`src/rtl/axi_lite_master_bridge_if.sv`:
```
// axi_lite_master_bridge_if: command/response stream plus AXI4-Lite master channels of the bridge
interface axi_lite_master_bridge_if #(
  parameter int C_M_AXI_ADDR_WIDTH = 32,
  parameter int C_M_AXI_DATA_WIDTH = 32
);
  logic                            CMD_VALID, CMD_READY, CMD_WR;
  logic [C_M_AXI_ADDR_WIDTH-1:0]   CMD_ADDR;
  logic [C_M_AXI_DATA_WIDTH-1:0]   CMD_WDATA;
  logic [C_M_AXI_DATA_WIDTH/8-1:0] CMD_WSTRB;
  logic                            RSP_VALID, RSP_READY, RSP_WR;
  logic [C_M_AXI_DATA_WIDTH-1:0]   RSP_RDATA;
  logic [1:0]                      RSP_RESP;
  logic [C_M_AXI_ADDR_WIDTH-1:0]   M_AXI_AWADDR;
  logic [2:0]                      M_AXI_AWPROT;
  logic                            M_AXI_AWVALID, M_AXI_AWREADY;
  logic [C_M_AXI_DATA_WIDTH-1:0]   M_AXI_WDATA;
  logic [C_M_AXI_DATA_WIDTH/8-1:0] M_AXI_WSTRB;
  logic                            M_AXI_WVALID, M_AXI_WREADY;
  logic [1:0]                      M_AXI_BRESP;
  logic                            M_AXI_BVALID, M_AXI_BREADY;
  logic [C_M_AXI_ADDR_WIDTH-1:0]   M_AXI_ARADDR;
  logic [2:0]                      M_AXI_ARPROT;
  logic                            M_AXI_ARVALID, M_AXI_ARREADY;
  logic [C_M_AXI_DATA_WIDTH-1:0]   M_AXI_RDATA;
  logic [1:0]                      M_AXI_RRESP;
  logic                            M_AXI_RVALID, M_AXI_RREADY;
  modport master (
    input  CMD_VALID, CMD_WR, CMD_ADDR, CMD_WDATA, CMD_WSTRB, RSP_READY,
           M_AXI_AWREADY, M_AXI_WREADY, M_AXI_BRESP, M_AXI_BVALID,
           M_AXI_ARREADY, M_AXI_RDATA, M_AXI_RRESP, M_AXI_RVALID,
    output CMD_READY, RSP_VALID, RSP_WR, RSP_RDATA, RSP_RESP,
           M_AXI_AWADDR, M_AXI_AWPROT, M_AXI_AWVALID, M_AXI_WDATA, M_AXI_WSTRB, M_AXI_WVALID,
           M_AXI_BREADY, M_AXI_ARADDR, M_AXI_ARPROT, M_AXI_ARVALID, M_AXI_RREADY
  );
  modport slave (
    output CMD_VALID, CMD_WR, CMD_ADDR, CMD_WDATA, CMD_WSTRB, RSP_READY,
           M_AXI_AWREADY, M_AXI_WREADY, M_AXI_BRESP, M_AXI_BVALID,
           M_AXI_ARREADY, M_AXI_RDATA, M_AXI_RRESP, M_AXI_RVALID,
    input  CMD_READY, RSP_VALID, RSP_WR, RSP_RDATA, RSP_RESP,
           M_AXI_AWADDR, M_AXI_AWPROT, M_AXI_AWVALID, M_AXI_WDATA, M_AXI_WSTRB, M_AXI_WVALID,
           M_AXI_BREADY, M_AXI_ARADDR, M_AXI_ARPROT, M_AXI_ARVALID, M_AXI_RREADY
  );
endinterface

```
`src/rtl/axi_lite_master_bridge.sv`:
```
// axi_lite_master_bridge: single-beat command stream to AXI4-Lite master, with range check and handshake watchdog
module axi_lite_master_bridge #(
  parameter int          C_M_AXI_ADDR_WIDTH = 32,
  parameter int          C_M_AXI_DATA_WIDTH = 32,
  parameter logic [31:0] C_TARGET_BASE_ADDR = 32'h0000_0000,
  parameter logic [31:0] C_TARGET_HIGH_ADDR = 32'h0000_FFFF,
  parameter int          C_TIMEOUT_CYCLES   = 256
) (
  input  logic                            ACLK,
  input  logic                            ARESET,
  axi_lite_master_bridge_if.master        bus,
  output logic                            TIMEOUT_ERR
);
  localparam int AW  = C_M_AXI_ADDR_WIDTH;
  localparam int DW  = C_M_AXI_DATA_WIDTH;
  localparam int LSB = $clog2(DW / 8);
  localparam int CW  = $clog2(C_TIMEOUT_CYCLES + 1);
  localparam logic [AW-1:0] base_addr = AW'(C_TARGET_BASE_ADDR);
  localparam logic [AW-1:0] span      = AW'(C_TARGET_HIGH_ADDR - C_TARGET_BASE_ADDR);
  localparam logic [CW-1:0] limit     = CW'(C_TIMEOUT_CYCLES);
  typedef enum logic [2:0] {IDLE, WR, WB, RA, RD, RSP} state_t;
  state_t          state, state_nx;
  logic            aw_pend, w_pend, cmd_ok, wait_st, rsp_wr;
  logic [AW-1:0]   addr;
  logic [DW-1:0]   wdata, rdata;
  logic [DW/8-1:0] wstrb;
  logic [1:0]      resp;
  logic [CW-1:0]   cnt, cnt_nx;
  // offset compare covers both bounds without a constant-true check when the base is zero
  assign cmd_ok  = ((bus.CMD_ADDR - base_addr) <= span) && (bus.CMD_ADDR[LSB-1:0] == '0);
  assign wait_st = state inside {WR, WB, RA, RD};
  always_ff @(posedge ACLK)
    state <= ARESET ? IDLE : state_nx;
  always_comb begin
    state_nx = state;
    case (state)
      IDLE:    state_nx = !bus.CMD_VALID ? IDLE : !cmd_ok ? RSP : bus.CMD_WR ? WR : RA;
      WR:      state_nx = ((!aw_pend || bus.M_AXI_AWREADY) && (!w_pend || bus.M_AXI_WREADY)) ? WB : WR;
      WB:      state_nx = bus.M_AXI_BVALID ? RSP : WB;
      RA:      state_nx = bus.M_AXI_ARREADY ? RD : RA;
      RD:      state_nx = bus.M_AXI_RVALID ? RSP : RD;
      RSP:     state_nx = bus.RSP_READY ? IDLE : RSP;
      default: state_nx = IDLE;
    endcase
    cnt_nx = (state_nx != state) ? '0 : (wait_st && cnt != limit) ? cnt + 1'b1 : cnt;
  end
  always_ff @(posedge ACLK) begin
    if (ARESET) begin
      aw_pend     <= 1'b0;
      w_pend      <= 1'b0;
      addr        <= '0;
      wdata       <= '0;
      wstrb       <= '0;
      rdata       <= '0;
      resp        <= 2'b00;
      rsp_wr      <= 1'b0;
      cnt         <= '0;
      TIMEOUT_ERR <= 1'b0;
    end else begin
      cnt         <= cnt_nx;
      TIMEOUT_ERR <= TIMEOUT_ERR || (cnt_nx == limit);
      if (state == IDLE && bus.CMD_VALID) begin
        addr    <= bus.CMD_ADDR;
        wdata   <= bus.CMD_WDATA;
        wstrb   <= bus.CMD_WSTRB;
        rsp_wr  <= bus.CMD_WR;
        aw_pend <= cmd_ok && bus.CMD_WR;
        w_pend  <= cmd_ok && bus.CMD_WR;
        rdata   <= '0;
        resp    <= cmd_ok ? 2'b00 : 2'b11;
      end
      if (state == WR && bus.M_AXI_AWREADY) aw_pend <= 1'b0;
      if (state == WR && bus.M_AXI_WREADY) w_pend <= 1'b0;
      if (state == WB && bus.M_AXI_BVALID) begin
        resp  <= bus.M_AXI_BRESP;
        rdata <= '0;
      end
      if (state == RD && bus.M_AXI_RVALID) begin
        resp  <= bus.M_AXI_RRESP;
        rdata <= bus.M_AXI_RDATA;
      end
    end
  end
  assign bus.CMD_READY     = state == IDLE;
  assign bus.RSP_VALID     = state == RSP;
  assign bus.RSP_WR        = rsp_wr;
  assign bus.RSP_RDATA     = rdata;
  assign bus.RSP_RESP      = resp;
  assign bus.M_AXI_AWADDR  = addr;
  assign bus.M_AXI_AWPROT  = 3'b000;
  assign bus.M_AXI_AWVALID = state == WR && aw_pend;
  assign bus.M_AXI_WDATA   = wdata;
  assign bus.M_AXI_WSTRB   = wstrb;
  assign bus.M_AXI_WVALID  = state == WR && w_pend;
  assign bus.M_AXI_BREADY  = state == WB;
  assign bus.M_AXI_ARADDR  = addr;
  assign bus.M_AXI_ARPROT  = 3'b000;
  assign bus.M_AXI_ARVALID = state == RA;
  assign bus.M_AXI_RREADY  = state == RD;
endmodule

```
`src/flat_wrapper.sv`:
```
// flat-port wrapper written by rule: the top's interface ports become plain ports
module axi_lite_master_bridge_flat 
#(
  parameter int          C_M_AXI_ADDR_WIDTH = 32,
  parameter int          C_M_AXI_DATA_WIDTH = 32,
  parameter logic [31:0] C_TARGET_BASE_ADDR = 32'h0000_0000,
  parameter logic [31:0] C_TARGET_HIGH_ADDR = 32'h0000_FFFF,
  parameter int          C_TIMEOUT_CYCLES   = 256
)
  (ACLK, ARESET, TIMEOUT_ERR, bus_CMD_VALID, bus_CMD_WR, bus_CMD_ADDR, bus_CMD_WDATA, bus_CMD_WSTRB, bus_RSP_READY, bus_M_AXI_AWREADY, bus_M_AXI_WREADY, bus_M_AXI_BRESP, bus_M_AXI_BVALID, bus_M_AXI_ARREADY, bus_M_AXI_RDATA, bus_M_AXI_RRESP, bus_M_AXI_RVALID, bus_CMD_READY, bus_RSP_VALID, bus_RSP_WR, bus_RSP_RDATA, bus_RSP_RESP, bus_M_AXI_AWADDR, bus_M_AXI_AWPROT, bus_M_AXI_AWVALID, bus_M_AXI_WDATA, bus_M_AXI_WSTRB, bus_M_AXI_WVALID, bus_M_AXI_BREADY, bus_M_AXI_ARADDR, bus_M_AXI_ARPROT, bus_M_AXI_ARVALID, bus_M_AXI_RREADY);
  axi_lite_master_bridge_if #(.C_M_AXI_ADDR_WIDTH(C_M_AXI_ADDR_WIDTH), .C_M_AXI_DATA_WIDTH(C_M_AXI_DATA_WIDTH)) bus_i ();
  input  logic ACLK;
  input  logic ARESET;
  output logic TIMEOUT_ERR;
  input wire logic [$bits(bus_i.CMD_VALID)-1:0] bus_CMD_VALID;
  input wire logic [$bits(bus_i.CMD_WR)-1:0] bus_CMD_WR;
  input wire logic [$bits(bus_i.CMD_ADDR)-1:0] bus_CMD_ADDR;
  input wire logic [$bits(bus_i.CMD_WDATA)-1:0] bus_CMD_WDATA;
  input wire logic [$bits(bus_i.CMD_WSTRB)-1:0] bus_CMD_WSTRB;
  input wire logic [$bits(bus_i.RSP_READY)-1:0] bus_RSP_READY;
  input wire logic [$bits(bus_i.M_AXI_AWREADY)-1:0] bus_M_AXI_AWREADY;
  input wire logic [$bits(bus_i.M_AXI_WREADY)-1:0] bus_M_AXI_WREADY;
  input wire logic [$bits(bus_i.M_AXI_BRESP)-1:0] bus_M_AXI_BRESP;
  input wire logic [$bits(bus_i.M_AXI_BVALID)-1:0] bus_M_AXI_BVALID;
  input wire logic [$bits(bus_i.M_AXI_ARREADY)-1:0] bus_M_AXI_ARREADY;
  input wire logic [$bits(bus_i.M_AXI_RDATA)-1:0] bus_M_AXI_RDATA;
  input wire logic [$bits(bus_i.M_AXI_RRESP)-1:0] bus_M_AXI_RRESP;
  input wire logic [$bits(bus_i.M_AXI_RVALID)-1:0] bus_M_AXI_RVALID;
  output wire logic [$bits(bus_i.CMD_READY)-1:0] bus_CMD_READY;
  output wire logic [$bits(bus_i.RSP_VALID)-1:0] bus_RSP_VALID;
  output wire logic [$bits(bus_i.RSP_WR)-1:0] bus_RSP_WR;
  output wire logic [$bits(bus_i.RSP_RDATA)-1:0] bus_RSP_RDATA;
  output wire logic [$bits(bus_i.RSP_RESP)-1:0] bus_RSP_RESP;
  output wire logic [$bits(bus_i.M_AXI_AWADDR)-1:0] bus_M_AXI_AWADDR;
  output wire logic [$bits(bus_i.M_AXI_AWPROT)-1:0] bus_M_AXI_AWPROT;
  output wire logic [$bits(bus_i.M_AXI_AWVALID)-1:0] bus_M_AXI_AWVALID;
  output wire logic [$bits(bus_i.M_AXI_WDATA)-1:0] bus_M_AXI_WDATA;
  output wire logic [$bits(bus_i.M_AXI_WSTRB)-1:0] bus_M_AXI_WSTRB;
  output wire logic [$bits(bus_i.M_AXI_WVALID)-1:0] bus_M_AXI_WVALID;
  output wire logic [$bits(bus_i.M_AXI_BREADY)-1:0] bus_M_AXI_BREADY;
  output wire logic [$bits(bus_i.M_AXI_ARADDR)-1:0] bus_M_AXI_ARADDR;
  output wire logic [$bits(bus_i.M_AXI_ARPROT)-1:0] bus_M_AXI_ARPROT;
  output wire logic [$bits(bus_i.M_AXI_ARVALID)-1:0] bus_M_AXI_ARVALID;
  output wire logic [$bits(bus_i.M_AXI_RREADY)-1:0] bus_M_AXI_RREADY;
  assign bus_i.CMD_VALID = bus_CMD_VALID;
  assign bus_i.CMD_WR = bus_CMD_WR;
  assign bus_i.CMD_ADDR = bus_CMD_ADDR;
  assign bus_i.CMD_WDATA = bus_CMD_WDATA;
  assign bus_i.CMD_WSTRB = bus_CMD_WSTRB;
  assign bus_i.RSP_READY = bus_RSP_READY;
  assign bus_i.M_AXI_AWREADY = bus_M_AXI_AWREADY;
  assign bus_i.M_AXI_WREADY = bus_M_AXI_WREADY;
  assign bus_i.M_AXI_BRESP = bus_M_AXI_BRESP;
  assign bus_i.M_AXI_BVALID = bus_M_AXI_BVALID;
  assign bus_i.M_AXI_ARREADY = bus_M_AXI_ARREADY;
  assign bus_i.M_AXI_RDATA = bus_M_AXI_RDATA;
  assign bus_i.M_AXI_RRESP = bus_M_AXI_RRESP;
  assign bus_i.M_AXI_RVALID = bus_M_AXI_RVALID;
  assign bus_CMD_READY = bus_i.CMD_READY;
  assign bus_RSP_VALID = bus_i.RSP_VALID;
  assign bus_RSP_WR = bus_i.RSP_WR;
  assign bus_RSP_RDATA = bus_i.RSP_RDATA;
  assign bus_RSP_RESP = bus_i.RSP_RESP;
  assign bus_M_AXI_AWADDR = bus_i.M_AXI_AWADDR;
  assign bus_M_AXI_AWPROT = bus_i.M_AXI_AWPROT;
  assign bus_M_AXI_AWVALID = bus_i.M_AXI_AWVALID;
  assign bus_M_AXI_WDATA = bus_i.M_AXI_WDATA;
  assign bus_M_AXI_WSTRB = bus_i.M_AXI_WSTRB;
  assign bus_M_AXI_WVALID = bus_i.M_AXI_WVALID;
  assign bus_M_AXI_BREADY = bus_i.M_AXI_BREADY;
  assign bus_M_AXI_ARADDR = bus_i.M_AXI_ARADDR;
  assign bus_M_AXI_ARPROT = bus_i.M_AXI_ARPROT;
  assign bus_M_AXI_ARVALID = bus_i.M_AXI_ARVALID;
  assign bus_M_AXI_RREADY = bus_i.M_AXI_RREADY;
  axi_lite_master_bridge #(.C_M_AXI_ADDR_WIDTH(C_M_AXI_ADDR_WIDTH), .C_M_AXI_DATA_WIDTH(C_M_AXI_DATA_WIDTH), .C_TARGET_BASE_ADDR(C_TARGET_BASE_ADDR), .C_TARGET_HIGH_ADDR(C_TARGET_HIGH_ADDR), .C_TIMEOUT_CYCLES(C_TIMEOUT_CYCLES)) u_core (.ACLK(ACLK), .ARESET(ARESET), .bus(bus_i), .TIMEOUT_ERR(TIMEOUT_ERR));
endmodule
```
`config.mk`:
```
export PLATFORM = ihp-sg13g2
export DESIGN_NAME = axi_lite_master_bridge_flat
export DESIGN_NICKNAME = d
export VERILOG_FILES = /design/src/rtl/axi_lite_master_bridge_if.sv /design/src/rtl/axi_lite_master_bridge.sv /design/src/flat_wrapper.sv
export SDC_FILE = /design/constraint.sdc
export NUM_CORES = 1
export LEC_CHECK = 0
export ABC_AREA = 1
export BUFFER_PORTS_ARGS = -buffer_cell sg13g2_buf_4
export CORE_MARGIN = 20
export CORE_UTILIZATION = 49
export DETAILED_ROUTE_END_ITERATION = 10
export GPL_TIMING_DRIVEN = 1
export PLACE_DENSITY_LB_ADDON = 0.2
export SYNTH_ARGS = -nofsm -noshare
export SYNTH_HDL_FRONTEND = slang
export SYNTH_SLANG_ARGS = --single-unit
```
`constraint.sdc`:
```
create_clock -name ACLK -period 1.8 [get_ports ACLK]
set_input_delay 0.27 -clock ACLK [delete_from_list [all_inputs] [get_ports ACLK]]
set_output_delay 0.27 -clock ACLK [all_outputs]
set_load 0.01 [all_outputs]
```
`ihp-sg13g2_excerpts/config.mk`:
```
# Some lines of ihp-sg13g2/config.mk
# The design's config.mk overrides what is set with ?=.
export DONT_USE_CELLS += \
sg13g2_lgcp_1 \
sg13g2_sighold \
sg13g2_slgcp_1 \
sg13g2_dfrbp_2
export MIN_ROUTING_LAYER    ?= Metal2
export MAX_ROUTING_LAYER    ?= Metal5
```
`ihp-sg13g2_excerpts/tech.lef`:
```
# Some lines of ihp-sg13g2/lef/sg13g2_tech.lef
LAYER Metal2
  TYPE ROUTING ;
  DIRECTION VERTICAL ;
  PITCH 0.48 ;
  WIDTH 0.20 ;
END Metal2
LAYER Metal3
  TYPE ROUTING ;
  DIRECTION HORIZONTAL ;
  PITCH 0.42 ;
  WIDTH 0.20 ;
END Metal3
LAYER Metal4
  TYPE ROUTING ;
  DIRECTION VERTICAL ;
  PITCH 0.48 ;
  WIDTH 0.20 ;
END Metal4
LAYER Metal5
  TYPE ROUTING ;
  DIRECTION HORIZONTAL ;
  PITCH 0.42 ;
  WIDTH 0.20 ;
END Metal5
# Some lines of ihp-sg13g2/lef/sg13g2_stdcell.lef
SITE CoreSite
  CLASS CORE ;
  SIZE 0.48 BY 3.78 ;
END CoreSite
```
`ihp-sg13g2_excerpts/setRC.tcl`:
```
# Some lines of ihp-sg13g2/setRC.tcl
# kohm/um and pF/um, for estimates until the routed wires are extracted.
set_layer_rc -layer Metal2 -resistance 2.53519E-03 -capacitance 1.69121E-04
set_layer_rc -layer Metal3 -resistance 1.54329E-03 -capacitance 1.82832E-04
set_layer_rc -layer Metal4 -resistance 6.31424E-04 -capacitance 1.66454E-04
set_layer_rc -layer Metal5 -resistance 6.84051E-04 -capacitance 8.57431E-05
set_wire_rc -signal -resistance 2.07259E-03 -capacitance 1.73072E-04
set_wire_rc -clock -resistance 2.48603E-03 -capacitance 1.44812E-04
```
`ihp-sg13g2_excerpts/cells.lib`:
```
/* Excerpt of the cell library that the flow read, with its values unchanged. Cells: for some kinds
   of gate, the type with the most total area after synthesis of the first run. Some cells of the
   worst setup path after synthesis of the first run are included. Some of that path's arcs have
   their delay table, with only the index points near the path's slews and loads. Where several
   tables fit an arc's edges, the slowest sets its delay; tables that set no delay on this path are
   left out. The other tables are samples, cut to their first index points. Everything else is left
   out. */
/* ihp-sg13g2/lib/sg13g2_stdcell_typ_1p20V_25C.lib */
library (sg13g2_stdcell_typ_1p20V_25C) {
  delay_model : table_lookup;
  capacitive_load_unit (1,pf);
  leakage_power_unit : "1pW";
  time_unit : "1ns";
  voltage_unit : "1V";
  input_threshold_pct_fall : 50;
  input_threshold_pct_rise : 50;
  nom_temperature : 25;
  nom_voltage : 1.2;
  output_threshold_pct_fall : 50;
  output_threshold_pct_rise : 50;
  slew_lower_threshold_pct_fall : 20;
  slew_lower_threshold_pct_rise : 20;
  slew_upper_threshold_pct_fall : 80;
  slew_upper_threshold_pct_rise : 80;
  operating_conditions (sg13g2_stdcell_typ_1p20V_25C) {
    process : 1;
    temperature : 25;
    voltage : 1.2;
  }
  lu_table_template (TIMING_DELAY_7x7ds1) {
    variable_1 : input_net_transition;
    variable_2 : total_output_net_capacitance;
  }
  power_lut_template (passive_POWER_7x1ds1) {
    variable_1 : input_transition_time;
  }
  cell (sg13g2_a21oi_1) {
    area : 9.072;
    cell_leakage_power : 114.477;
    pin (Y) {
      direction : "output";
      function : "!((A1*A2)+B1)";
      timing () {
        related_pin : "B1";
        timing_sense : negative_unate;
        timing_type : combinational;
        when : "(A1 * !A2)";
        cell_rise (TIMING_DELAY_7x7ds1) {
          index_1 ("0.0186, 0.0966");
          index_2 ("0.001, 0.0234");
          values ( \
            "0.0442518, 0.177882", \
            "0.0714742, 0.213119" \
          );
        }
      }
    }
    pin (A1) {
      direction : "input";
      capacitance : 0.00301392;
    }
    pin (A2) {
      direction : "input";
      capacitance : 0.00304949;
    }
    pin (B1) {
      direction : "input";
      capacitance : 0.00287829;
    }
  }
  cell (sg13g2_buf_8) {
    area : 23.5872;
    pin (X) {
      direction : "output";
      function : "A";
      timing () {
        related_pin : "A";
        timing_sense : positive_unate;
        timing_type : combinational;
        cell_fall (TIMING_DELAY_7x7ds1) {
          index_1 ("0.0186, 0.0966");
          index_2 ("0.001, 0.1872");
          values ( \
            "0.0630408, 0.128584", \
            "0.100198, 0.166951" \
          );
        }
      }
    }
    pin (A) {
      direction : "input";
      capacitance : 0.00856578;
    }
  }
  cell (sg13g2_dfrbpq_1) {
    area : 48.9888;
    cell_leakage_power : 510.516;
    pin (Q) {
      direction : "output";
      function : "IQ";
      timing () {
        related_pin : "CLK";
        timing_sense : non_unate;
        timing_type : rising_edge;
        cell_rise (TIMING_DELAY_7x7ds1) {
          index_1 ("0.0186, 0.0966, 0.174");
          index_2 ("0.001, 0.0234");
          values ( \
            "0.156312, 0.221556", \
            "0.193883, 0.259702", \
            "0.219552, 0.28525" \
          );
        }
      }
    }
    pin (CLK) {
      direction : "input";
      capacitance : 0.00276968;
      internal_power () {
        rise_power (passive_POWER_7x1ds1) {
          index_1 ("0.0186, 0.0966, 0.174");
          values ( \
            "0.0110468, 0.0106605, 0.0106869" \
          );
        }
      }
    }
    pin (D) {
      direction : "input";
      capacitance : 0.00141962;
    }
    pin (RESET_B) {
      direction : "input";
      capacitance : 0.00508666;
    }
    ff (IQ,IQN) {
      clear : "RESET_B'";
      clocked_on : "CLK";
      next_state : "D";
    }
  }
  cell (sg13g2_inv_4) {
    area : 10.8864;
    pin (Y) {
      direction : "output";
      function : "!(A)";
      timing () {
        related_pin : "A";
        timing_sense : negative_unate;
        timing_type : combinational;
        cell_rise (TIMING_DELAY_7x7ds1) {
          index_1 ("0.0186, 0.0966");
          index_2 ("0.001, 0.0936");
          values ( \
            "0.01671, 0.0844096", \
            "0.031066, 0.126824" \
          );
        }
      }
    }
    pin (A) {
      direction : "input";
      capacitance : 0.0112211;
    }
  }
  cell (sg13g2_nand2_1) {
    area : 7.2576;
    cell_leakage_power : 81.2456;
    pin (Y) {
      direction : "output";
      function : "!(A*B)";
    }
    pin (A) {
      direction : "input";
      capacitance : 0.00288593;
    }
    pin (B) {
      direction : "input";
      capacitance : 0.00297812;
    }
  }
  cell (sg13g2_nand2_2) {
    area : 10.8864;
    pin (Y) {
      direction : "output";
      function : "!(A*B)";
      timing () {
        related_pin : "A";
        timing_sense : negative_unate;
        timing_type : combinational;
        cell_fall (TIMING_DELAY_7x7ds1) {
          index_1 ("0.0186, 0.0966, 0.174");
          index_2 ("0.001, 0.0468");
          values ( \
            "0.027759, 0.128487", \
            "0.0486642, 0.169885", \
            "0.0604594, 0.205843" \
          );
        }
      }
    }
    pin (A) {
      direction : "input";
      capacitance : 0.00559162;
    }
    pin (B) {
      direction : "input";
      capacitance : 0.00571313;
    }
  }
  cell (sg13g2_nor2_2) {
    area : 10.8864;
    pin (Y) {
      direction : "output";
      function : "!(A+B)";
      timing () {
        related_pin : "B";
        timing_sense : negative_unate;
        timing_type : combinational;
        cell_fall (TIMING_DELAY_7x7ds1) {
          index_1 ("0.0186, 0.0966");
          index_2 ("0.001, 0.0234");
          values ( \
            "0.0197571, 0.0476104", \
            "0.0386333, 0.0870498" \
          );
        }
      }
    }
    pin (A) {
      direction : "input";
      capacitance : 0.00580332;
    }
    pin (B) {
      direction : "input";
      capacitance : 0.00560432;
    }
  }
  cell (sg13g2_o21ai_1) {
    area : 9.072;
    cell_leakage_power : 126.64;
    pin (Y) {
      direction : "output";
      function : "!((A1+A2)*B1)";
    }
    pin (A1) {
      direction : "input";
      capacitance : 0.00337155;
    }
    pin (A2) {
      direction : "input";
      capacitance : 0.0033406;
    }
    pin (B1) {
      direction : "input";
      capacitance : 0.00320963;
    }
  }
}
```
Word-level counts from Yosys, hierarchy flattened

Index checks and enable logic that the tools add are counted.

Word-level logic and storage cells: 61
Register bits after elaboration: 118

Equality and inequality tests: 8
Muxes and demuxes: 18
Reductions and logical operators: 22
Order comparisons: 1
Add/sub/neg operators: 1

Operators by type and width:

| kind                                                                    | count |
|---|---|
| 32-bit two-way mux                                                      | 3 |
| 32-bit by 16-bit <= comparator with 1-bit output, second input constant | 1 |
| 9-bit two-way mux                                                       | 2 |
| 3-bit case mux with 6 select lines                                      | 1 |
| 3-bit two-way mux                                                       | 5 |
| 2-bit two-way mux                                                       | 6 |
| 1-bit logical AND                                                       | 11 |
| 9-bit by 1-bit adder with 9-bit output, second input constant           | 1 |
| 9-bit equality test, second input constant                              | 1 |
| 9-bit != test, second input constant                                    | 1 |
| 3-bit by 2-bit equality test with 1-bit output, second input constant   | 2 |
| 3-bit equality test, second input constant                              | 2 |
| 4-bit nonzero test                                                      | 1 |
| 2-bit OR reduction                                                      | 2 |
| 3-bit by 1-bit equality test with 1-bit output, second input constant   | 1 |
| 3-bit zero test                                                         | 1 |
| 1-bit logical OR                                                        | 3 |
| 3-bit != test                                                           | 1 |
| 3-bit nonzero test                                                      | 1 |
| 1-bit zero test                                                         | 2 |
| 2-bit zero test                                                         | 1 |
| 1-bit two-way mux                                                       | 1 |

Longest topological paths before layout

Gate-level depths: netlist of the first run.

Word-level depth: 9
Gate-level depth with buffers: 17
Mapped depth without buffers: 14

Least setup slack after synthesis of the first run

No wires, ideal clock.

Path type: flip-flop to flip-flop
From: reg u_core.state[0]
To: reg u_core.TIMEOUT_ERR
Setup slack: 0.413 ns
Required time: 1.674 ns
Arrival time: 1.261 ns
Stages on the path, launching flop included: 18
Buffers on the path: 4
Cells stage by stage: dfrbpq_1 buf_8 nor2_2 nand3_1 buf_4 nand2_1 nor2_2 nand2_2 nand2_2 buf_8 nand3_1 buf_8 inv_4 nand2_1 a21oi_1 nor2_2 nand3_1 a21oi_1

Word-level cells in the longest chain between the ends: 7

Ends and longest elaborated chain:

| element                                                                    | RTL line                     | source |
|---|---|---|
| from (decl)                                                                | axi_lite_master_bridge.sv:22 | `state_t state, state_nx;` |
| from (signal assigned)                                                     | axi_lite_master_bridge.sv:33 | `state <= ARESET ? IDLE : state_nx;` |
| branches (longest 4 deep; another with 3-bit case mux with 6 select lines) | -                            |  |
| 9-bit two-way mux (*)                                                      | axi_lite_master_bridge.sv:45 | `cnt_nx = (state_nx != state) ? '0 : (wait_st && cnt != limit) ? cnt + 1'b1 : cnt;` |
| 9-bit equality test (*)                                                    | axi_lite_master_bridge.sv:61 | `TIMEOUT_ERR <= TIMEOUT_ERR \|\| (cnt_nx == limit);` |
| 1-bit logical OR (*)                                                       | axi_lite_master_bridge.sv:61 |  |
| to (signal assigned)                                                       | axi_lite_master_bridge.sv:61 |  |
| to (decl)                                                                  | axi_lite_master_bridge.sv:12 | `output logic TIMEOUT_ERR` |

Every way passes the cells marked *.
A chain may end at the register's enable or synchronous reset.

Worst setup path in the final report of the first run

From: reg u_core.state[1]
To: reg u_core.TIMEOUT_ERR

The elaborated chain is that of the path after synthesis.

The excerpt's cells in the synthesized netlist of the first run

Instances and area:

| cell                          | count | area (um^2) |
|---|---|---|
| dfrbpq_1                      | 118   | 5780.7 |
| a21oi_1                       | 113   | 1025.1 |
| o21ai_1                       | 74    | 671.3 |
| nand2_1                       | 83    | 602.4 |
| buf_8                         | 4     | 94.3 |
| nand2_2                       | 4     | 43.5 |
| nor2_2                        | 4     | 43.5 |
| inv_4                         | 1     | 10.9 |
| types not in the excerpt (22) | 238   | 1758.1 |
| total                         | 639   | 10030.0 |

Cell delays on the worst setup path before layout of the first run

No wires, ideal clock.

Path type: flip-flop to flip-flop
Launch clock arrival: 0.0000 ns

Arcs:

| cell     | timing arc | transitions | slew at the input (ns) | load (pF) | cell delay (ns) |
|---|---|---|---|---|---|
| dfrbpq_1 | CLK->Q     | rise->rise  | 0.0000                 | 0.0087    | 0.1698 |
| buf_8    | A->X       | rise->rise  | 0.0467                 | 0.0298    | 0.0809 |
| nor2_2   | B->Y       | rise->fall  | 0.0295                 | 0.0214    | 0.0504 |
| nand3_1  | A->Y       | fall->rise  | 0.0583                 | 0.0039    | 0.0471 |
| buf_4    | A->X       | rise->rise  | 0.0372                 | 0.0192    | 0.0957 |
| nand2_1  | B->Y       | rise->fall  | 0.0371                 | 0.0058    | 0.0617 |
| nor2_2   | A->Y       | fall->rise  | 0.0475                 | 0.0116    | 0.0809 |
| nand2_2  | A->Y       | rise->fall  | 0.0717                 | 0.0055    | 0.0532 |
| nand2_2  | A->Y       | fall->rise  | 0.0387                 | 0.0087    | 0.0374 |
| buf_8    | A->X       | rise->rise  | 0.0353                 | 0.0245    | 0.0732 |
| nand3_1  | A->Y       | rise->fall  | 0.0264                 | 0.0084    | 0.0920 |
| buf_8    | A->X       | fall->fall  | 0.0938                 | 0.0279    | 0.1085 |
| inv_4    | A->Y       | fall->rise  | 0.0284                 | 0.0151    | 0.0294 |
| nand2_1  | B->Y       | rise->fall  | 0.0248                 | 0.0028    | 0.0446 |
| a21oi_1  | B1->Y      | fall->rise  | 0.0345                 | 0.0083    | 0.0939 |
| nor2_2   | A->Y       | rise->fall  | 0.0979                 | 0.0029    | 0.0527 |
| nand3_1  | C->Y       | fall->rise  | 0.0309                 | 0.0030    | 0.0421 |
| a21oi_1  | A1->Y      | rise->fall  | 0.0343                 | 0.0014    | 0.0472 |

Arrival time: 1.2607 ns
Required time: 1.6740 ns
Setup slack: 0.4133 ns

==> impl_metrics.csv, run 1 <==
group,metric,value,unit
status,status,"finished with violations",
grt,antenna_found_initial,0,
synth,yosysMostFrequentCell,"dfrbpq_1",
timing,finalCritPeriodShare,93.8,%
synth,yosys_warnings,1,
die,taps,0,
clock_network,h-tree-depth,5,
critical_path,critical_path_class,"flop to flop",
critical_path,end_kind,"flop",
synth,synth_cell_types,30,
timing,fin_tns_setup,0,ps
timing,min_period,1690,ps
routing,viasPerCell,5.17,
synth,synth-compound-area-share,17.2,%
routing,metal2_length,14200,um
timing,finClkSkew,13.7,ps
timing,hold_viol_final,0,
routing,drt_iter0_markers,351,
clock_network,tritoncts,"done",
routing,dr_wl_metal3,12100,um
layout,areaGrowthSynthToFinish,59.1,%
flow_run,max-cap-violations,0,
timing,slew_headroom,87.0,%
grt,grt_max_degree,17,
placement,io_buffers,256,
placement,dp.cells,994,
min_path,hp-class,"input pin to flop",
synth,syn_inst,639,
layout,antenna_cells,0,
grt,grt_pass1_wl,41000,um
layout,fin_cells,1054,
routing,dr.pass1.iters,4,
grt,grt_pass1_vias,5512,
power,vdd_ir_drop_max,8520,uV
routing,routed_wl,27200,um
die,rows,37,
synth,yosysTopAreaCell,"dfrbpq_1",
power,power_leakage,409,nW
synth,synthesis.area,0.0100,mm^2
clock_network,numCtsBuffers,49,
critical_path,r2r_setup_slack,110,ps
critical_path,start_kind,"flop",
placement,routabilityCongestion,0.607,
synth,synth_comb_area_leader,"compound AO/OA/AOI/OAI gates",
synth,yosys-mux-area-fraction,0,%
clock_network,clk_path_buf_depth,3,
placement,dp_hpwl,22100,um
critical_path,critPathMaxFanout,7,
grt,overflow,0,
synth,synth-xor-area-share,0.724,%
die,start_util,50.3,%
routing,drc,0,
routing,via_count,5446,
power,cellPowerDensity,590,mW/mm^2
clock_network,insertion_delay,370,ps
routing,postRouteAntennaNets,0,
critical_path,crit_required,2040,ps
timing,fmaxAchievable,592,MHz
die,die_w,183,um
routing,wl_metal4,876,um
timing,finalSetupViolCount,0,
synth,seq_area_frac_synth,57.6,%
layout,layout.nets,1160,
synth,ys_top_cells_by_area,"dfrbpq_1 58%, a21oi_1 10%, o21ai_1 6.7%, nand2_1 6.0%, buf_1 5.1%",
routing,avgRoutedWirePerCell,25.8,um
synth,avgSynthCellArea,15.7,um^2
critical_path,worstPathArrival,1930,ps
status,violations,"max-fanout violations",
clock_network,cts.sinks,118,
synth,synth_top_area_share,57.6,%
synth,yosys.area_share.simple,12.7,%
synth,ys_ff_latch,118,
clock_network,path_clk_slew,20,ps
die,core,0.0199,mm^2
die,die-area,0.0335,mm^2
timing,slew_violations,0,
die,io_pins,263,
layout,drive_above_1_share,30.6,%
die,die_h,183,um
clock_network,root_buffer,"buf_8",
synth,synth_common_cells,"118 x dfrbpq_1, 113 x a21oi_1, 90 x inv_1",
synth,synth_flop_cell,"dfrbpq_1",
timing,drv_fanout,1,
timing,tightest_slew,325,ps
grt,grt_use_total,11.0,%
[cell families (layout without fill, tap and decap cells)]
kind of cell / count (synthesis) / after routing
buffers and inverters: 171 / 464
AO/OA/AOI/OAI: 189 / 189
other: 2 / 124
AND/OR/NAND/NOR: 154 / 154
flip-flops: 118 / 118
XOR/XNOR: 5 / 5
[path summary, 6_finish.rpt]
kind	start	to	cells past startpoint
worst max-delay path	u_core.state[1]	u_core.TIMEOUT_ERR	13
worst max register to register	u_core.state[1]	u_core.TIMEOUT_ERR	13
worst min-delay path	bus_CMD_ADDR[1]	u_core.bus.M_AXI_ARADDR[1]	3
worst min register to register	u_core.bus.M_AXI_WDATA[20]	u_core.bus.M_AXI_WDATA[20]	2
[layout make-up]
class                           instances  area [um^2]
Tie cell                              124          900
Inverter                               93          515
Timing Repair Buffer                  312         4120
Multi-Input combinational cell        348         3070
Sequential cell                       118         5780
Clock buffer                           49         1500
Fill cell                             762         3980
Clock inverter                         10         54.4
[flip-flops by register name (all words and copies together), names as in the netlist]
name,cells
u_core.state,3
u_core.bus.RSP_RESP,2
u_core.bus.M_AXI_WDATA,32
u_core.bus.M_AXI_WSTRB,4
u_core.bus.M_AXI_ARADDR,32
u_core.w_pend,1
u_core.bus.RSP_RDATA,32
u_core.aw_pend,1
u_core.TIMEOUT_ERR,1
u_core.bus.RSP_WR,1
u_core.cnt,9
[critical path: stages (launching register included)]
cell and delay (ps):
dfrbpq_1 240, inv_2 80, nor3_2 130, nand2_1 160, nand2_1 130, nor2_2 70, nand3_1 50, nand3_1 290
inv_4 80, nand2_1 60, a21oi_1 120, nor2_2 60, nand3_1 50, a21oi_1 60
[power breakdown]
part	switching, mW	internal, mW	total, mW
Combinational	0.787	0.754	1.54
Clock	1.04	2.64	3.69
Sequential	0.171	4.02	4.19
[per-layer routing]
layer	share of wire [%]	vias to the layer above	global-route usage, %
Metal5	0	-	0
Metal4	3.2	0	0
Metal3	45	152	17.0
Metal2	52	2466	28.2
Metal1	-	2828	-
[placed cells by master (no fill, tap or decap), types with 2 or more instances in the layout]
| master | netlist | routed |
|---|---|---|
| buf_4 | 2 | 256 |
| tiehi | 1 | 118 |
| dfrbpq_1 | 118 | 116 |
| a21oi_1 | 113 | 113 |
| inv_1 | 90 | 100 |
| nand2_1 | 83 | 83 |
| o21ai_1 | 74 | 74 |
| buf_1 | 71 | 55 |
| buf_8 | 4 | 33 |
| buf_16 | 0 | 16 |
| nor3_1 | 13 | 13 |
| nor2_1 | 13 | 13 |
| nand3_1 | 12 | 12 |
| nor2b_1 | 7 | 7 |
| tielo | 1 | 6 |
| xnor2_1 | 5 | 5 |
| nor4_1 | 5 | 5 |
| nor2_2 | 4 | 4 |
| nand2_2 | 4 | 4 |
| and2_1 | 4 | 4 |
| nand4_1 | 3 | 3 |
| inv_2 | 2 | 2 |
| nor3_2 | 2 | 2 |
| dfrbpq_2 | 0 | 2 |
[repair_timing]
| item | in CTS | in global routing |
|---|---|---|
| hold buffers | 0 | 0 |
| endpoints found under the setup margin | 0 | 3 |
| setup buffers | 0 | 1 |
| gates resized for setup | 0 | 2 |
[per-stage QoR]
step	hold WS [ps]	power, mW	worst slack, ps	utilization [%]	instance area, um^2
6_report	85.1	9.42	112	80.0	16000
5_1_grt	55.4	9.75	-6.32	80.0	16000
4_1_cts	72.5	9.45	131	80.0	15900
3_5_place_dp	282	5.73	156	72.1	14400
3_3_place_gp	277	5.67	290	72.1	14400
2_1_floorplan	291	4.90	413	-	10900
Power figures use the tool's default switching activity.
==> run 2, diff against run 1 <==
--- a/config.mk
+++ b/config.mk
@@ -12,6 +12,7 @@
 export DETAILED_ROUTE_END_ITERATION = 10
 export GPL_TIMING_DRIVEN = 1
 export PLACE_DENSITY_LB_ADDON = 0.2
+export REMOVE_ABC_BUFFERS = 1
 export SYNTH_ARGS = -nofsm -noshare
 export SYNTH_HDL_FRONTEND = slang
 export SYNTH_SLANG_ARGS = --single-unit
==> impl_metrics.csv, run 2 (synthesis results as in run 1) <==
group,metric,value,unit
timing,drv_fanout,1,
critical_path,cp_num_buf_inv,2,
critical_path,r2r_setup_slack,150,ps
placement,routabilityCongestion,0.604,
die,io_pins,263,
grt,grt_pass1_vias,5621,
layout,layout.nets,1170,
timing,fmaxAchievable,607,MHz
routing,drt_iter0_markers,251,
critical_path,worstPathArrival,1880,ps
die,die-area,0.0335,mm^2
die,die_w,183,um
timing,hold_viol_final,0,
clock_network,cts_hold_buf,0,
clock_network,tritoncts,"done",
routing,dr.pass1.iters,4,
clock_network,path_clk_slew,20,ps
status,status,"finished with violations",
critical_path,r2r-end,"u_core.TIMEOUT_ERR",
layout,final_cell_mix,"256 x buf_4, 118 x tiehi, 117 x dfrbpq_1",
grt,overflow,0,
routing,via_count,5484,
placement,dp_hpwl,21800,um
min_path,holdPathStages,2,
die,die_h,183,um
die,start_util,50.3,%
critical_path,crit_required,2030,ps
critical_path,rr_worst_depth,14,
routing,avgRoutedWirePerCell,26.0,um
timing,slew_headroom,87.1,%
critical_path,path_delay_family,"simple AND/OR/NAND/NOR gates",
critical_path,end_kind,"flop",
min_path,min_from,"ARESET",
critical_path,start_kind,"flop",
routing,dr_wl_metal3,12400,um
critical_path,timing.rr.start,"u_core.state[1]",
routing,wl_metal4,855,um
routing,viasPerCell,5.15,
flow_run,max-cap-violations,0,
critical_path,crit_path_top_delay_cell,"dfrbpq_1",
clock_network,insertion_delay,360,ps
power,p_int,7.42,mW
die,taps,0,
timing,finClkSkew,7.35,ps
timing,min_period,1650,ps
clock_network,numCtsBuffers,49,
timing,tightest_slew,324,ps
clock_network,root_buffer,"buf_8",
power,comb_power_share,16.7,%
layout,fin_util,80.4,%
power,power_leakage,402,nW
grt,grt_use_total,11.1,%
clock_network,cts.sinks,118,
grt,grt_pass1_wl,41600,um
power,seqPwrFrac,44.4,%
power,cellPowerDensity,588,mW/mm^2
grt,grt_max_degree,17,
power,total_power,9.42,mW
status,violations,"max-fanout violations",
critical_path,critical_path_class,"flop to flop",
power,vdd_ir_drop_max,10700,uV
layout,antenna_cells,0,
grt,antenna_found_initial,0,
critical_path,critPathMaxFanout,8,
timing,slew_violations,0,
layout,final_common_cell,"buf_4",
power,p_sw_share,21.2,%
routing,metal2_length,14400,um
timing,hold_ws,76.4,ps
routing,drc,0,
layout,areaGrowthSynthToFinish,59.8,%
min_path,whs_endpoint,"u_core.TIMEOUT_ERR",
timing,finalSetupViolCount,0,
routing,routed_wl,27700,um
min_path,hp-class,"input pin to flop",
placement,io_buffers,256,
routing,highest_layer,"Metal5",
layout,drive_above_1_share,30.4,%
critical_path,critical_path.max_stage_delay,240,ps
clock_network,clk_path_buf_depth,3,
die,core,0.0199,mm^2
power,power_switching,1.99,mW
timing,finalCritPeriodShare,91.5,%
power,pwr-share-clk,38.9,%
critical_path,path_cells,"inv_2, nor3_2, nand2_1, nand2_1, nor2_2, nand2_2, nand2_2, nand3_1, buf_1, a21oi_1, nor2_1, nor2b_1, nand3_1, a21oi_1",
clock_network,h-tree-depth,5,
die,rows,37,
routing,postRouteAntennaNets,0,
## run 2: metrics by stage
step / setup TNS [ps] / worst slack, ps / instances / instance area [um^2]
after floorplan: -225790 / -2480 / 683 / 10300
after global placement: 0 / 280 / 998 / 14400
after detailed placement: 0 / 131 / 998 / 14400
after CTS: 0 / 116 / 1057 / 16000
after global routing: -14.0 / -14.0 / 1064 / 16000
final: 0 / 153 / 1064 / 16000
## run 2: cell type report
class | count | area, um^2
flip-flops and latches | 118 | 5780
clock inverters | 10 | 54.4
inverters | 93 | 515
tie cells | 124 | 900
repair buffers | 322 | 4200
clock buffers | 49 | 1500
multi-input cells | 348 | 3070
fillers | 773 | 3910
## run 2: timing repair
item	in CTS	in global routing
endpoints found under the setup margin	0	2
setup buffers	0	7
resized for setup	0	1
## run 2: worst max path at each step
stage / from / end / slack, ps / depth (start not counted)
2_1_floorplan: u_core.state[0] / u_core.TIMEOUT_ERR / -2480 / 13
3_3_place_gp: bus_CMD_ADDR[16] / u_core.bus.RSP_RESP[0] / 280 / 9
3_5_place_dp: u_core.state[0] / u_core.TIMEOUT_ERR / 130 / 10
4_1_cts: u_core.state[0] / u_core.TIMEOUT_ERR / 120 / 10
5_1_grt: u_core.state[1] / u_core.TIMEOUT_ERR / -10 / 14
6_report: u_core.state[1] / u_core.TIMEOUT_ERR / 150 / 14
## run 2: routing by layer
| layer | vias to the layer above | GRT usage [%] |
|---|---|---|
| Metal5 | - | 0 |
| Metal2 | 2494 | 28.5 |
| Metal1 | 2843 | - |
| Metal4 | 2 | 0.188 |
| Metal3 | 145 | 17.1 |
## run 2: power groups by stage
stage	Sequential, mW	Combinational [mW]	Clock, mW
3_3_place_gp	4.19	1.49	0
2_1_floorplan	4.25	0.547	0
3_5_place_dp	4.20	1.53	0
4_1_cts	4.18	1.56	3.69
5_1_grt	4.21	1.71	3.84
6_report	4.18	1.57	3.67
## run 2: worst reg2reg max path: cells and delay by family (launching register included)
kind | cells | stage delay (ps)
AND/OR/NAND/NOR | 10 | 950
AO/OA/AOI/OAI | 2 | 130
buffers and inverters | 2 | 200
flip-flops | 1 | 240
